**config.mk**
```make
export PLATFORM = asap7
export DESIGN_NAME = tiny_bcd_scan
export DESIGN_NICKNAME = d
export VERILOG_FILES = /design/src/rtl/tiny_bcd_scan.sv
export SDC_FILE = /design/constraint.sdc
export NUM_CORES = 1
export LEC_CHECK = 0
export BUFFER_PORTS_ARGS = -buffer_cell BUFx2_ASAP7_75t_R
export CAP_MARGIN = 15
export CORE_ASPECT_RATIO = 0.6
export CORE_MARGIN = 1.2
export CORE_UTILIZATION = 52
export CORNER = TC
export DETAILED_ROUTE_END_ITERATION = 10
export PLACE_DENSITY = 0.8
export SYNTH_ARGS = -nofsm -noshare
export SYNTH_HDL_FRONTEND = slang
export SYNTH_SLANG_ARGS = --single-unit
```
**constraint.sdc**
```tcl
# times in ps, capacitances in fF
create_clock -name clk -period 310 [get_ports clk]
set_input_delay 31 -clock clk [delete_from_list [all_inputs] [get_ports clk]]
set_output_delay 31 -clock clk [all_outputs]
set_load 1 [all_outputs]
```
**src/rtl/tiny_bcd_scan.sv**
```systemverilog
// Scan controller that time-multiplexes one hex-to-7-segment decoder across DIGITS digits.
// Display value is double-buffered and swapped only at frame wrap; each slot opens with a blanking gap.
module tiny_bcd_scan #(
  parameter int DIGITS   = 4,
  parameter int PRESCALE = 1000,
  parameter int BLANK    = 16
) (
  input  logic                  clk,
  input  logic                  rst,
  input  logic                  load,
  input  logic [4*DIGITS-1:0]   value,
  input  logic                  lz_en,
  output logic                  A,
  output logic                  B,
  output logic                  C,
  output logic                  D,
  output logic [DIGITS-1:0]     digit_en,
  output logic                  frame,
  output logic                  pending
);

  localparam int CW = $clog2(PRESCALE);
  localparam int IW = $clog2(DIGITS);

  logic [CW-1:0]         cnt_q, cnt_d;
  logic [IW-1:0]         idx_q, idx_d;
  logic [4*DIGITS-1:0]   shadow_q, shadow_d;
  logic [4*DIGITS-1:0]   active_q, active_d;
  logic                  pending_q, pending_d;
  logic                  frame_q, frame_d;

  logic                  last_cnt;
  logic                  wrap;
  logic                  show;
  logic [3:0]            nib;
  logic [DIGITS-1:0]     zero_above;
  logic                  zrun;

  assign last_cnt = (cnt_q == CW'(PRESCALE - 1));
  assign wrap     = last_cnt && (idx_q == IW'(DIGITS - 1));
  assign show     = (cnt_q >= CW'(BLANK));

  always_comb begin
    cnt_d     = last_cnt ? '0 : cnt_q + 1'b1;
    idx_d     = idx_q;
    if (last_cnt) idx_d = (idx_q == IW'(DIGITS - 1)) ? '0 : idx_q + 1'b1;
    // Active takes the shadow as it stood before this edge, so a load on the wrap edge lands next frame.
    active_d  = (wrap && pending_q) ? shadow_q : active_q;
    shadow_d  = load ? value : shadow_q;
    pending_d = pending_q;
    if (wrap) pending_d = 1'b0;
    if (load) pending_d = 1'b1;
    frame_d   = wrap;
  end

  always_ff @(posedge clk) begin
    if (rst) begin
      cnt_q     <= '0;
      idx_q     <= '0;
      shadow_q  <= '0;
      active_q  <= '0;
      pending_q <= 1'b0;
      frame_q   <= 1'b0;
    end else begin
      cnt_q     <= cnt_d;
      idx_q     <= idx_d;
      shadow_q  <= shadow_d;
      active_q  <= active_d;
      pending_q <= pending_d;
      frame_q   <= frame_d;
    end
  end

  always_comb begin
    nib = '0;
    for (int i = 0; i < DIGITS; i++) begin
      if (idx_q == IW'(i)) nib = active_q[4*i +: 4];
    end
  end

  // zero_above[i] is set when nibbles i..DIGITS-1 of the active value are all zero.
  always_comb begin
    zero_above = '0;
    zrun       = 1'b1;
    for (int i = DIGITS - 1; i >= 0; i--) begin
      zrun          = zrun & (active_q[4*i +: 4] == 4'h0);
      zero_above[i] = zrun;
    end
  end

  always_comb begin
    digit_en = '0;
    for (int i = 0; i < DIGITS; i++) begin
      if (show && (idx_q == IW'(i)) && !(lz_en && (i != 0) && zero_above[i]))
        digit_en[i] = 1'b1;
    end
  end

  assign A       = nib[0];
  assign B       = nib[1];
  assign C       = nib[2];
  assign D       = nib[3];
  assign frame   = frame_q;
  assign pending = pending_q;

endmodule

```
==> impl_metrics.py, run 1 <==
metrics = {
    "outcome": {
        "status": "complete, no violations",
    },
    "grt": {
        "grt-ovfl-total": 0,
        "grt_max_degree": 22,
        "grt_pass1_vias": 1770,
        "gr-usage-all-layers_pct": 6.342,
        "grt_pass1_wl_um": 843,
    },
    "die": {
        "row_count": 21,
        "core_um2": 56.34,
        "num_io_pins": 30,
        "dieHeight_um": 8.387,
        "initial_core_util_pct": 55.15,
        "die_w_um": 12.38,
        "dieArea_um2": 103.8,
    },
    "drt": {
        "drt-pass1-iter-count": 2,
        "m4_wirelength_um": 56,
        "wl_m2_um": 274,
        "routedWlPerCell_um": 1.770,
        "postRouteAntennaNets": 0,
        "wirelength_um": 538,
        "drt_iter0_markers": 68,
        "vias_per_cell": 6.891,
        "drc": 0,
        "routed-wl-m3_um": 194,
        "vias": 2095,
    },
    "clock_tree": {
        "clkTransAtPathRegs_ps": 39,
        "clock_path_buffers": 2,
        "cts_sinks": 46,
        "insertion_delay_ps": 57,
        "root_buffer": "BUFx2",
        "numCtsBuffers": 5,
        "cts_tree": "built",
        "cts_max_level": 2,
        "cts-resized-gates": 0,
    },
    "critical_path": {
        "crit_required_ps": 279,
        "endpoint_kind": "output port",
        "crit_buf_inv": 2,
        "crit_top_cell": "AND5x1",
        "max_stage_delay_ps": 69,
        "path_class": "flop to output port",
        "slowest_stage": "DFFHQNx1",
        "rrSetupSlack_ps": 20,
        "crit_family": "simple AND/OR/NAND/NOR gates",
        "worstSetupStartpointType": "flop",
        "crit_chain": "AND5x1 > AND5x1 > INVx1 > AND4x1 > BUFx2",
        "path_max_fanout": 3,
        "crit_arrival_ps": 264,
    },
    "final_layout": {
        "area_growth_pct": 14.92,
        "fillers": 293,
        "diodes": 0,
        "nNetsFinal": 281,
        "layout-drive-gt1-share_pct": 36.26,
    },
    "placement": {
        "dp_hpwl_um": 398.8,
        "place_congestion": 0.5493,
        "place.port_buffers": 29,
    },
    "timing": {
        "hold-worst-slack_ps": 4.108,
        "grt_setup_unrepaired": "no",
        "worstMarginPinSlew_ps": 115.8,
        "slew_headroom_pct": 63.83,
        "clock_skew_ps": 6.939,
        "hold_viol_final": 0,
        "fin_tns_setup_ps": 0,
        "period_share_pct": 95.19,
        "post-route-min-period_ps": 295.1,
        "setup_viol": 0,
        "slew_viol_final": 0,
        "fmax_mhz": 3389,
    },
    "flow_run": {
        "max_cap_violations": 0,
    },
    "power": {
        "p_leak_uw": 0.03051,
        "seqPwrFrac_pct": 59.1,
        "p_switching_uw": 71.91,
        "power.density_nw_per_um2": 8714,
        "vdd_drop_max_uv": 3669,
        "clkPwrFrac_pct": 32.3,
        "combinationalPowerShare_pct": 8.6,
        "sw_frac_of_total_pct": 23.11,
        "p_int_uw": 239.2,
    },
    "yosys": {
        "yosys_warnings": 1,
        "synth.lib_cells_used.distinct": 26,
        "avgSynthCellArea_um2": 0.1432,
        "yosysSeqAreaShare_pct": 43.17,
        "synth_area_um2": 31.07,
        "yosys_register_bits": 46,
        "syn_inst": 217,
        "synth_fp_nets": 237,
    },
    "hold_path": {
        "hold_path.class": "input pin to flop",
    },
}
==> worst paths after layout <==
kind	start	endpoint	cells past startpoint
min reg2reg	active_q[0]$_SDFFE_PP0P_	active_q[0]$_SDFFE_PP0P_	1
max	active_q[15]$_SDFFE_PP0P_	digit_en[2]	5
max reg2reg	cnt_q[1]$_SDFF_PP0_	active_q[13]$_SDFFE_PP0P_	5
min	load	pending$_SDFFE_PP0P_	2
==> through the flow <==
step / instance area, µm² / utilization, % / instances / setup slack (ps) / total power, µW
floorplan: 31.07 / - / 217 / 7.871 / 208.8
global placement: 33.61 / 59.65 / 279 / 36.64 / 214.8
detailed placement: 33.61 / 59.65 / 279 / 32.51 / 215.2
CTS: 35.62 / 63.22 / 303 / 1.161 / 312.1
global route: 35.71 / 63.38 / 304 / 2.398 / 317.8
finish: 35.71 / 63.38 / 304 / 14.90 / 311.2
==> cells by family (layout without fill, tap and decap cells) <==
group	Yosys count	in the layout	share of synthesized area (%)
flops	46	46	43.17
buf+inv	36	81	7.837
xor+xnor	2	2	1.032
simple gates	82	82	24.40
compound gates	51	51	23.56
==> Yosys cell counts, drive strengths merged <==
cell type / count / area, µm²
AOI211: 2 / 0.3499
NAND3: 1 / 0.1604
INV: 18 / 0.7873
DFFHQN: 46 / 13.41
XOR2: 2 / 0.3208
AND5: 2 / 0.2333
AND4: 3 / 0.3062
OA211: 21 / 2.449
AO21: 8 / 0.6998
BUF: 18 / 1.648
NOR2: 6 / 0.5832
OR5: 4 / 0.4666
OR2: 2 / 0.1750
NAND2: 27 / 2.362
OA21: 1 / 0.1021
OAI21: 2 / 0.2333
OR4: 3 / 0.3062
OA31: 1 / 0.2187
AOI221: 16 / 3.266
OR3: 4 / 0.3645
AND2: 3 / 0.2624
AND3: 27 / 2.362
==> worst register-to-register path, delay by kind of cell, from the launching register on <==
family	cells	stage delay, ps
flops	1	71
compound gates	1	27
simple gates	3	142
buf+inv	1	35
==> power by group through the flow <==
stage               sequential (µW)  clock [µW]  combinational [µW]
detailed placement              192           0                23.5
finish                          184         100                26.8
floorplan                       191           0                17.6
CTS                             184         101                26.9
global route                    184         105                28.2
global placement                191           0                23.3
==> registers in the layout, indices dropped and copies added (netlist names) <==
name,cells
frame,1
cnt_q,10
shadow_q,16
idx_q,2
active_q,16
pending,1
==> routing by layer <==
layer  global-route usage (%)  share of wire, %
M6                          0                 0
M5                      1.782               2.2
M4                      3.123                10
M7                          0                 0
M3                      8.659                36
M2                      18.04                51
==> layout make-up <==
| cell class | count | area, µm² | area share [%] |
|---|---|---|---|
| multi-input cells | 135 | 15.22 | 42.63 |
| flip-flops and latches | 46 | 13.41 | 37.57 |
| repair buffers | 55 | 4.214 | 11.80 |
| well taps | 42 | 1.225 | 3.430 |
| inverters | 18 | 0.7873 | 2.205 |
| clock buffers | 7 | 0.7727 | 2.164 |
| clock inverters | 1 | 0.07290 | 0.2042 |
==> cells in the final DEF (no fill, tap or decap) <==
cell type / count
BUFx2: 50
DFFHQNx1: 46
NAND2x1: 27
AND3x1: 27
OA211x2: 21
INVx1: 18
AOI221x1: 16
BUFx3: 9
AO21x1: 8
NOR2x1: 5
OR5x1: 4
AND4x1: 3
OR3x1: 3
OR4x1: 3
AND2x2: 3
AND5x1: 2
AOI211x1: 2
OR2x2: 2
OAI21x1: 2
XOR2x2: 2
BUFx10: 2
NAND3x1: 1
OR3x2: 1
NOR2x2: 1
OA21x2: 1
OA31x2: 1
INVx3: 1
BUFx6f: 1
==> what timing repair did <==
action	CTS	global route
hold buffers	16	0
setup endpoints to repair	0	4
endpoints found under the hold margin	16	0
setup buffers	0	1
(Power assumes the default switching activity.)
==> run 2: changes to the inputs <==
--- a/config.mk
+++ b/config.mk
@@ -5,7 +5,7 @@
 export SDC_FILE = /design/constraint.sdc
 export NUM_CORES = 1
 export LEC_CHECK = 0
-export BUFFER_PORTS_ARGS = -buffer_cell BUFx2_ASAP7_75t_R
+export BUFFER_PORTS_ARGS = -buffer_cell BUFx4_ASAP7_75t_R
 export CAP_MARGIN = 15
 export CORE_ASPECT_RATIO = 0.6
 export CORE_MARGIN = 1.2
@@ -13,6 +13,7 @@
 export CORNER = TC
 export DETAILED_ROUTE_END_ITERATION = 10
 export PLACE_DENSITY = 0.8
+export SETUP_SLACK_MARGIN = 20.0
 export SYNTH_ARGS = -nofsm -noshare
 export SYNTH_HDL_FRONTEND = slang
 export SYNTH_SLANG_ARGS = --single-unit
==> run 2 against run 1 <==
Register-to-register slack improved by 8 ps. Global-route usage rose by 0.15 points. Worst setup slack improved by 5.0 ps. Routed wire length increased by 4.6%. Core utilization up 2.1 points. First-iteration DRC count decreased by 16%. Clock-buffer cell count is the same. Non-clock buffer count fell by 2. Combinational power is 2% lower. Maximum frequency grew 1.7%. Clock skew decreased by 0.98 ps. Clock power grew 10%. Critical path type unchanged.
==> impl_metrics.py, run 2 (synthesized netlist as in run 1, its figures left out) <==
metrics = {
    "outcome": {
        "status": "complete, no violations",
    },
    "timing": {
        "setup_slack_ps": 19.92,
        "fin_tns_setup_ps": 0,
        "hold_viol_final": 0,
        "setup_viol": 0,
        "slew_viol_final": 0,
        "worstMarginPinSlew_ps": 115.0,
        "grt_setup_unrepaired": "yes",
        "slew_headroom_pct": 64.05,
        "period_share_pct": 93.57,
        "clock_skew_ps": 5.962,
        "fmax_mhz": 3447,
        "post-route-min-period_ps": 290.1,
        "hold-worst-slack_ps": 4.932,
    },
    "drt": {
        "dr.max_layer_used": "M5",
        "drt-pass1-iter-count": 4,
        "m4_wirelength_um": 63,
        "wl_m2_um": 266,
        "routedWlPerCell_um": 1.864,
        "wirelength_um": 563,
        "vias": 2162,
        "drt_iter0_markers": 57,
        "postRouteAntennaNets": 0,
        "routed-wl-m3_um": 220,
        "drc": 0,
        "vias_per_cell": 7.159,
    },
    "die": {
        "row_count": 21,
        "num_io_pins": 30,
        "dieArea_um2": 103.8,
        "dieHeight_um": 8.387,
        "initial_core_util_pct": 55.15,
        "die_w_um": 12.38,
        "core_um2": 56.34,
    },
    "final_layout": {
        "nNetsFinal": 279,
        "layout-drive-gt1-share_pct": 36.54,
        "final_common_cell": "DFFHQNx1",
        "final_area_um2": 36.89,
        "diodes": 0,
        "area_growth_pct": 18.72,
        "top_regs": "active_q (16), shadow_q (16), cnt_q (10)",
        "final_cell_mix": "DFFHQNx1 (45), NAND2x1 (27), AND3x1 (27), BUFx4 (27)",
    },
    "hold_path": {
        "hold_path.class": "input pin to flop",
    },
    "clock_tree": {
        "clock_path_buffers": 2,
        "cts_tree": "built",
        "numCtsBuffers": 5,
        "insertion_delay_ps": 56,
        "cts_max_level": 2,
        "clkTransAtPathRegs_ps": 41,
        "root_buffer": "BUFx2",
        "cts_sinks": 46,
        "cts_hold_buf": 0,
    },
    "grt": {
        "gr-usage-all-layers_pct": 6.491,
        "grt_max_degree": 33,
        "grt_pass1_wl_um": 855,
        "grt_pass1_vias": 1830,
        "grt-ovfl-total": 0,
    },
    "critical_path": {
        "path_class": "flop to output port",
        "rrSetupSlack_ps": 28,
        "path_max_fanout": 2,
        "endpoint_kind": "output port",
        "crit_arrival_ps": 259,
        "worstSetupStartpointType": "flop",
        "crit_required_ps": 279,
        "crit_chain": "AND5x1 > AND5x1 > INVx1 > AND4x1 > BUFx4f",
        "crit_top_cell": "AND5x1",
        "slowest_stage": "DFFHQNx1",
        "max_stage_delay_ps": 63,
    },
    "placement": {
        "dp_hpwl_um": 403.4,
        "placed_cell_area_um2": 34.37,
        "post-place-ws_ps": 34.10,
        "place.port_buffers": 29,
        "place_congestion": 0.5576,
    },
    "flow_run": {
        "max_cap_violations": 0,
    },
    "power": {
        "vdd_drop_max_uv": 5707,
        "p_leak_uw": 0.03499,
        "power.density_nw_per_um2": 8670,
    },
}
## run 2: cell types whose count changed in the layout (fill, tap and decap cells not counted), sizes merged
cell  previous run  this run
BUF             62        60
## run 2: stage by stage
stage / total power (µW) / std cells / utilization (%)
after floorplan: 208.8 / 217 / -
after global placement: 216.7 / 278 / 61.00
after detailed placement: 217.0 / 278 / 61.00
after CTS: 319.0 / 292 / 63.69
after global routing: 326.4 / 302 / 65.48
final: 319.8 / 302 / 65.48
## run 2: final timing paths
kind,startpoint,end,depth (start not counted)
max,active_q[15]$_SDFFE_PP0P_,digit_en[2],5
max reg2reg,cnt_q[1]$_SDFF_PP0_,active_q[1]$_SDFFE_PP0P_,5
min,rst,idx_q[1]$_SDFFE_PP0P_,2
min reg2reg,active_q[2]$_SDFFE_PP0P_,active_q[2]$_SDFFE_PP0P_,1
## run 2: critical path: cells and delay by family (launching register included)
family,cells,cell delay [ps]
AND/OR/NAND/NOR,3,112
flip-flops,1,63
buffers and inverters,2,28
## run 2: repair_timing
action                                  4_1_cts  5_1_grt
pin swaps                                     1        1
setup buffers                                 6       10
endpoints found under the setup margin        7       23
gates resized for setup                       3        7
cloned                                        0        0
## run 2: where the power goes
group | internal [µW] | leakage [µW] | total (µW) | switching (µW)
logic | 15.3 | 0.0235 | 26.3 | 11.0
registers | 179 | 0.0103 | 184 | 4.32
clock network | 52.9 | 0.00120 | 110 | 56.9
total | 248 | 0.0350 | 320 | 72.2
## run 2: area by class of cell
class / count / area [µm²]
Fill cell: 291 / 19.45
Multi-Input combinational cell: 135 / 15.24
Sequential cell: 46 / 13.43
Timing Repair Buffer: 53 / 5.263
Tap cell: 42 / 1.225
Clock buffer: 7 / 0.8748
Inverter: 18 / 0.7873
Clock inverter: 1 / 0.07290
## run 2: routing by layer
| metal | track usage [%] | up-vias |
|---|---|---|
| M1 | - | 867 |
| M2 | 18.01 | 1174 |
| M3 | 9.399 | 109 |
| M4 | 2.930 | 12 |
| M5 | 1.906 | 0 |
| M6 | 0 | 0 |
| M7 | 0 | - |
==> run 3: changes to the inputs <==
--- a/config.mk
+++ b/config.mk
@@ -13,6 +13,7 @@
 export CORNER = TC
 export DETAILED_ROUTE_END_ITERATION = 10
 export PLACE_DENSITY = 0.8
+export RECOVER_POWER = 50
 export SETUP_SLACK_MARGIN = 20.0
 export SYNTH_ARGS = -nofsm -noshare
 export SYNTH_HDL_FRONTEND = slang
==> run 3 against run 2 <==
Via count up 0.46%. Worst setup slack better by 0.28 ps. Clock-buffer cell count unchanged. Largest cell class unchanged. Final cell count unchanged. Critical path type unchanged.
==> impl_metrics.py, run 3 (synthesized netlist as in run 1, its figures left out) <==
metrics = {
    "final_layout": {
        "diodes": 0,
        "stdcell_count": 302,
        "area_growth_pct": 18.44,
        "fillers": 292,
        "layout-drive-gt1-share_pct": 36.15,
        "final_area_um2": 36.80,
        "final_cell_mix": "DFFHQNx1 (45), NAND2x1 (27), AND3x1 (27)",
        "multi_input_area_um2": 15.22,
        "top_regs": "active_q (16), shadow_q (16), cnt_q (10)",
        "nNetsFinal": 279,
        "final_common_cell": "DFFHQNx1",
        "seqCellArea_um2": 13.43,
    },
    "timing": {
        "setup_viol": 0,
        "worstMarginPinSlew_ps": 115.7,
        "grt_setup_unrepaired": "yes",
        "period_share_pct": 93.48,
        "fin_tns_setup_ps": 0,
        "post-route-min-period_ps": 289.8,
        "hold_viol_final": 0,
        "fmax_mhz": 3451,
        "slew_headroom_pct": 63.83,
        "clock_skew_ps": 5.981,
        "slew_viol_final": 0,
    },
    "die": {
        "die_w_um": 12.38,
        "num_io_pins": 30,
        "dieHeight_um": 8.387,
        "initial_core_util_pct": 55.15,
        "row_count": 21,
        "core_um2": 56.34,
        "dieArea_um2": 103.8,
    },
    "drt": {
        "vias_per_cell": 7.192,
        "drc": 0,
        "vias": 2172,
        "wirelength_um": 563,
        "routedWlPerCell_um": 1.864,
        "drt_iter0_markers": 50,
        "postRouteAntennaNets": 0,
        "drt-pass1-iter-count": 4,
    },
    "power": {
        "power.density_nw_per_um2": 8677,
        "vdd_drop_max_uv": 5699,
        "p_leak_uw": 0.03474,
    },
    "grt": {
        "grt_pass1_vias": 1830,
        "grt_max_degree": 33,
        "grt_pass1_wl_um": 855,
        "gr-usage-all-layers_pct": 6.491,
        "grt-ovfl-total": 0,
    },
    "clock_tree": {
        "cts_tree": "built",
        "clkTransAtPathRegs_ps": 42,
        "cts_sinks": 46,
        "clock_path_buffers": 2,
        "insertion_delay_ps": 56,
        "numCtsBuffers": 5,
        "cts_max_level": 2,
        "cts_hold_buf": 0,
        "root_buffer": "BUFx2",
    },
    "critical_path": {
        "endpoint_kind": "output port",
        "worstSetupStartpointType": "flop",
        "crit_required_ps": 279,
        "path_max_fanout": 2,
        "slowest_stage": "DFFHQNx1",
        "crit_arrival_ps": 259,
        "crit_buf_inv": 2,
        "max_stage_delay_ps": 63,
        "path_class": "flop to output port",
        "crit_family": "simple AND/OR/NAND/NOR gates",
        "crit_chain": "AND5x1 > AND5x1 > INVx1 > AND4x1 > BUFx4f",
        "crit_top_cell": "AND5x1",
    },
    "hold_path": {
        "hold_path.class": "input pin to flop",
    },
    "placement": {
        "place_congestion": 0.5576,
        "dp_hpwl_um": 403.4,
        "post-place-cells": 278,
        "placed_cell_area_um2": 34.37,
        "place.port_buffers": 29,
    },
    "outcome": {
        "status": "complete, no violations",
    },
    "flow_run": {
        "max_cap_violations": 0,
    },
}
-- run 3: cell types whose count changed in the layout (fill, tap and decap cells not counted) --
| cell | before | now |
|---|---|---|
| BUFx2 | 6 | 10 |
| BUFx3 | 21 | 18 |
| BUFx4 | 27 | 26 |
| OR3x1 | 2 | 3 |
| OR3x2 | 2 | 1 |
-- run 3: layout make-up --
cell class	instances	share of cell area, %
clock inverter	1	0.1981
tap	42	3.328
inverter	18	2.139
timing repair buffer	53	14.10
multi-input combinational	135	41.36
sequential	46	36.49
clock buffer	7	2.377
-- run 3: per-layer routing --
metal / vias up / track usage [%] / wire, µm / share of wire, %
M4: 12 / 2.930 / 61 / 11
M1: 867 / - / - / -
M3: 112 / 9.399 / 218 / 39
M6: 0 / 0 / 0 / 0
M7: - / 0 / 0 / 0
M2: 1181 / 18.01 / 270 / 48
M5: 0 / 1.906 / 13 / 2.3
-- run 3: final timing paths --
check | slack (ps) | cells after the start | to | from
max | 20 | 5 | digit_en[2] | active_q[15]$_SDFFE_PP0P_
min | 6 | 2 | shadow_q[11]$_SDFFE_PP0P_ | value[11]
max reg2reg | 29 | 5 | active_q[1]$_SDFFE_PP0P_ | cnt_q[1]$_SDFF_PP0_
min reg2reg | 61 | 1 | active_q[2]$_SDFFE_PP0P_ | active_q[2]$_SDFFE_PP0P_
-- run 3: per-stage QoR --
stage | power [µW] | setup slack, ps | util, % | hold WS [ps]
3_3_place_gp | 216.7 | 38.31 | 61.00 | 62.53
5_1_grt | 326.1 | 10.33 | 65.32 | 1.130
3_5_place_dp | 217.0 | 34.10 | 61.00 | 62.39
4_1_cts | 319.0 | 20.79 | 63.69 | 1.649
2_1_floorplan | 208.8 | 15.37 | - | 50.14
6_report | 319.3 | 20.21 | 65.32 | 6.071
-- run 3: where the power goes --
group | internal (µW) | switching [µW] | leakage, µW | total, µW
Sequential | 179 | 4.31 | 0.0103 | 184
Clock | 52.9 | 56.8 | 0.00120 | 110
Combinational | 15.0 | 11.0 | 0.0233 | 26.0
Total | 247 | 72.0 | 0.0347 | 319
-- run 3: repair_timing --
item                                    CTS  global route
resized for setup                         3             7
pin swaps                                 1             1
endpoints found under the hold margin     0             0
setup buffers                             6            10
endpoints found under the setup margin    7            23
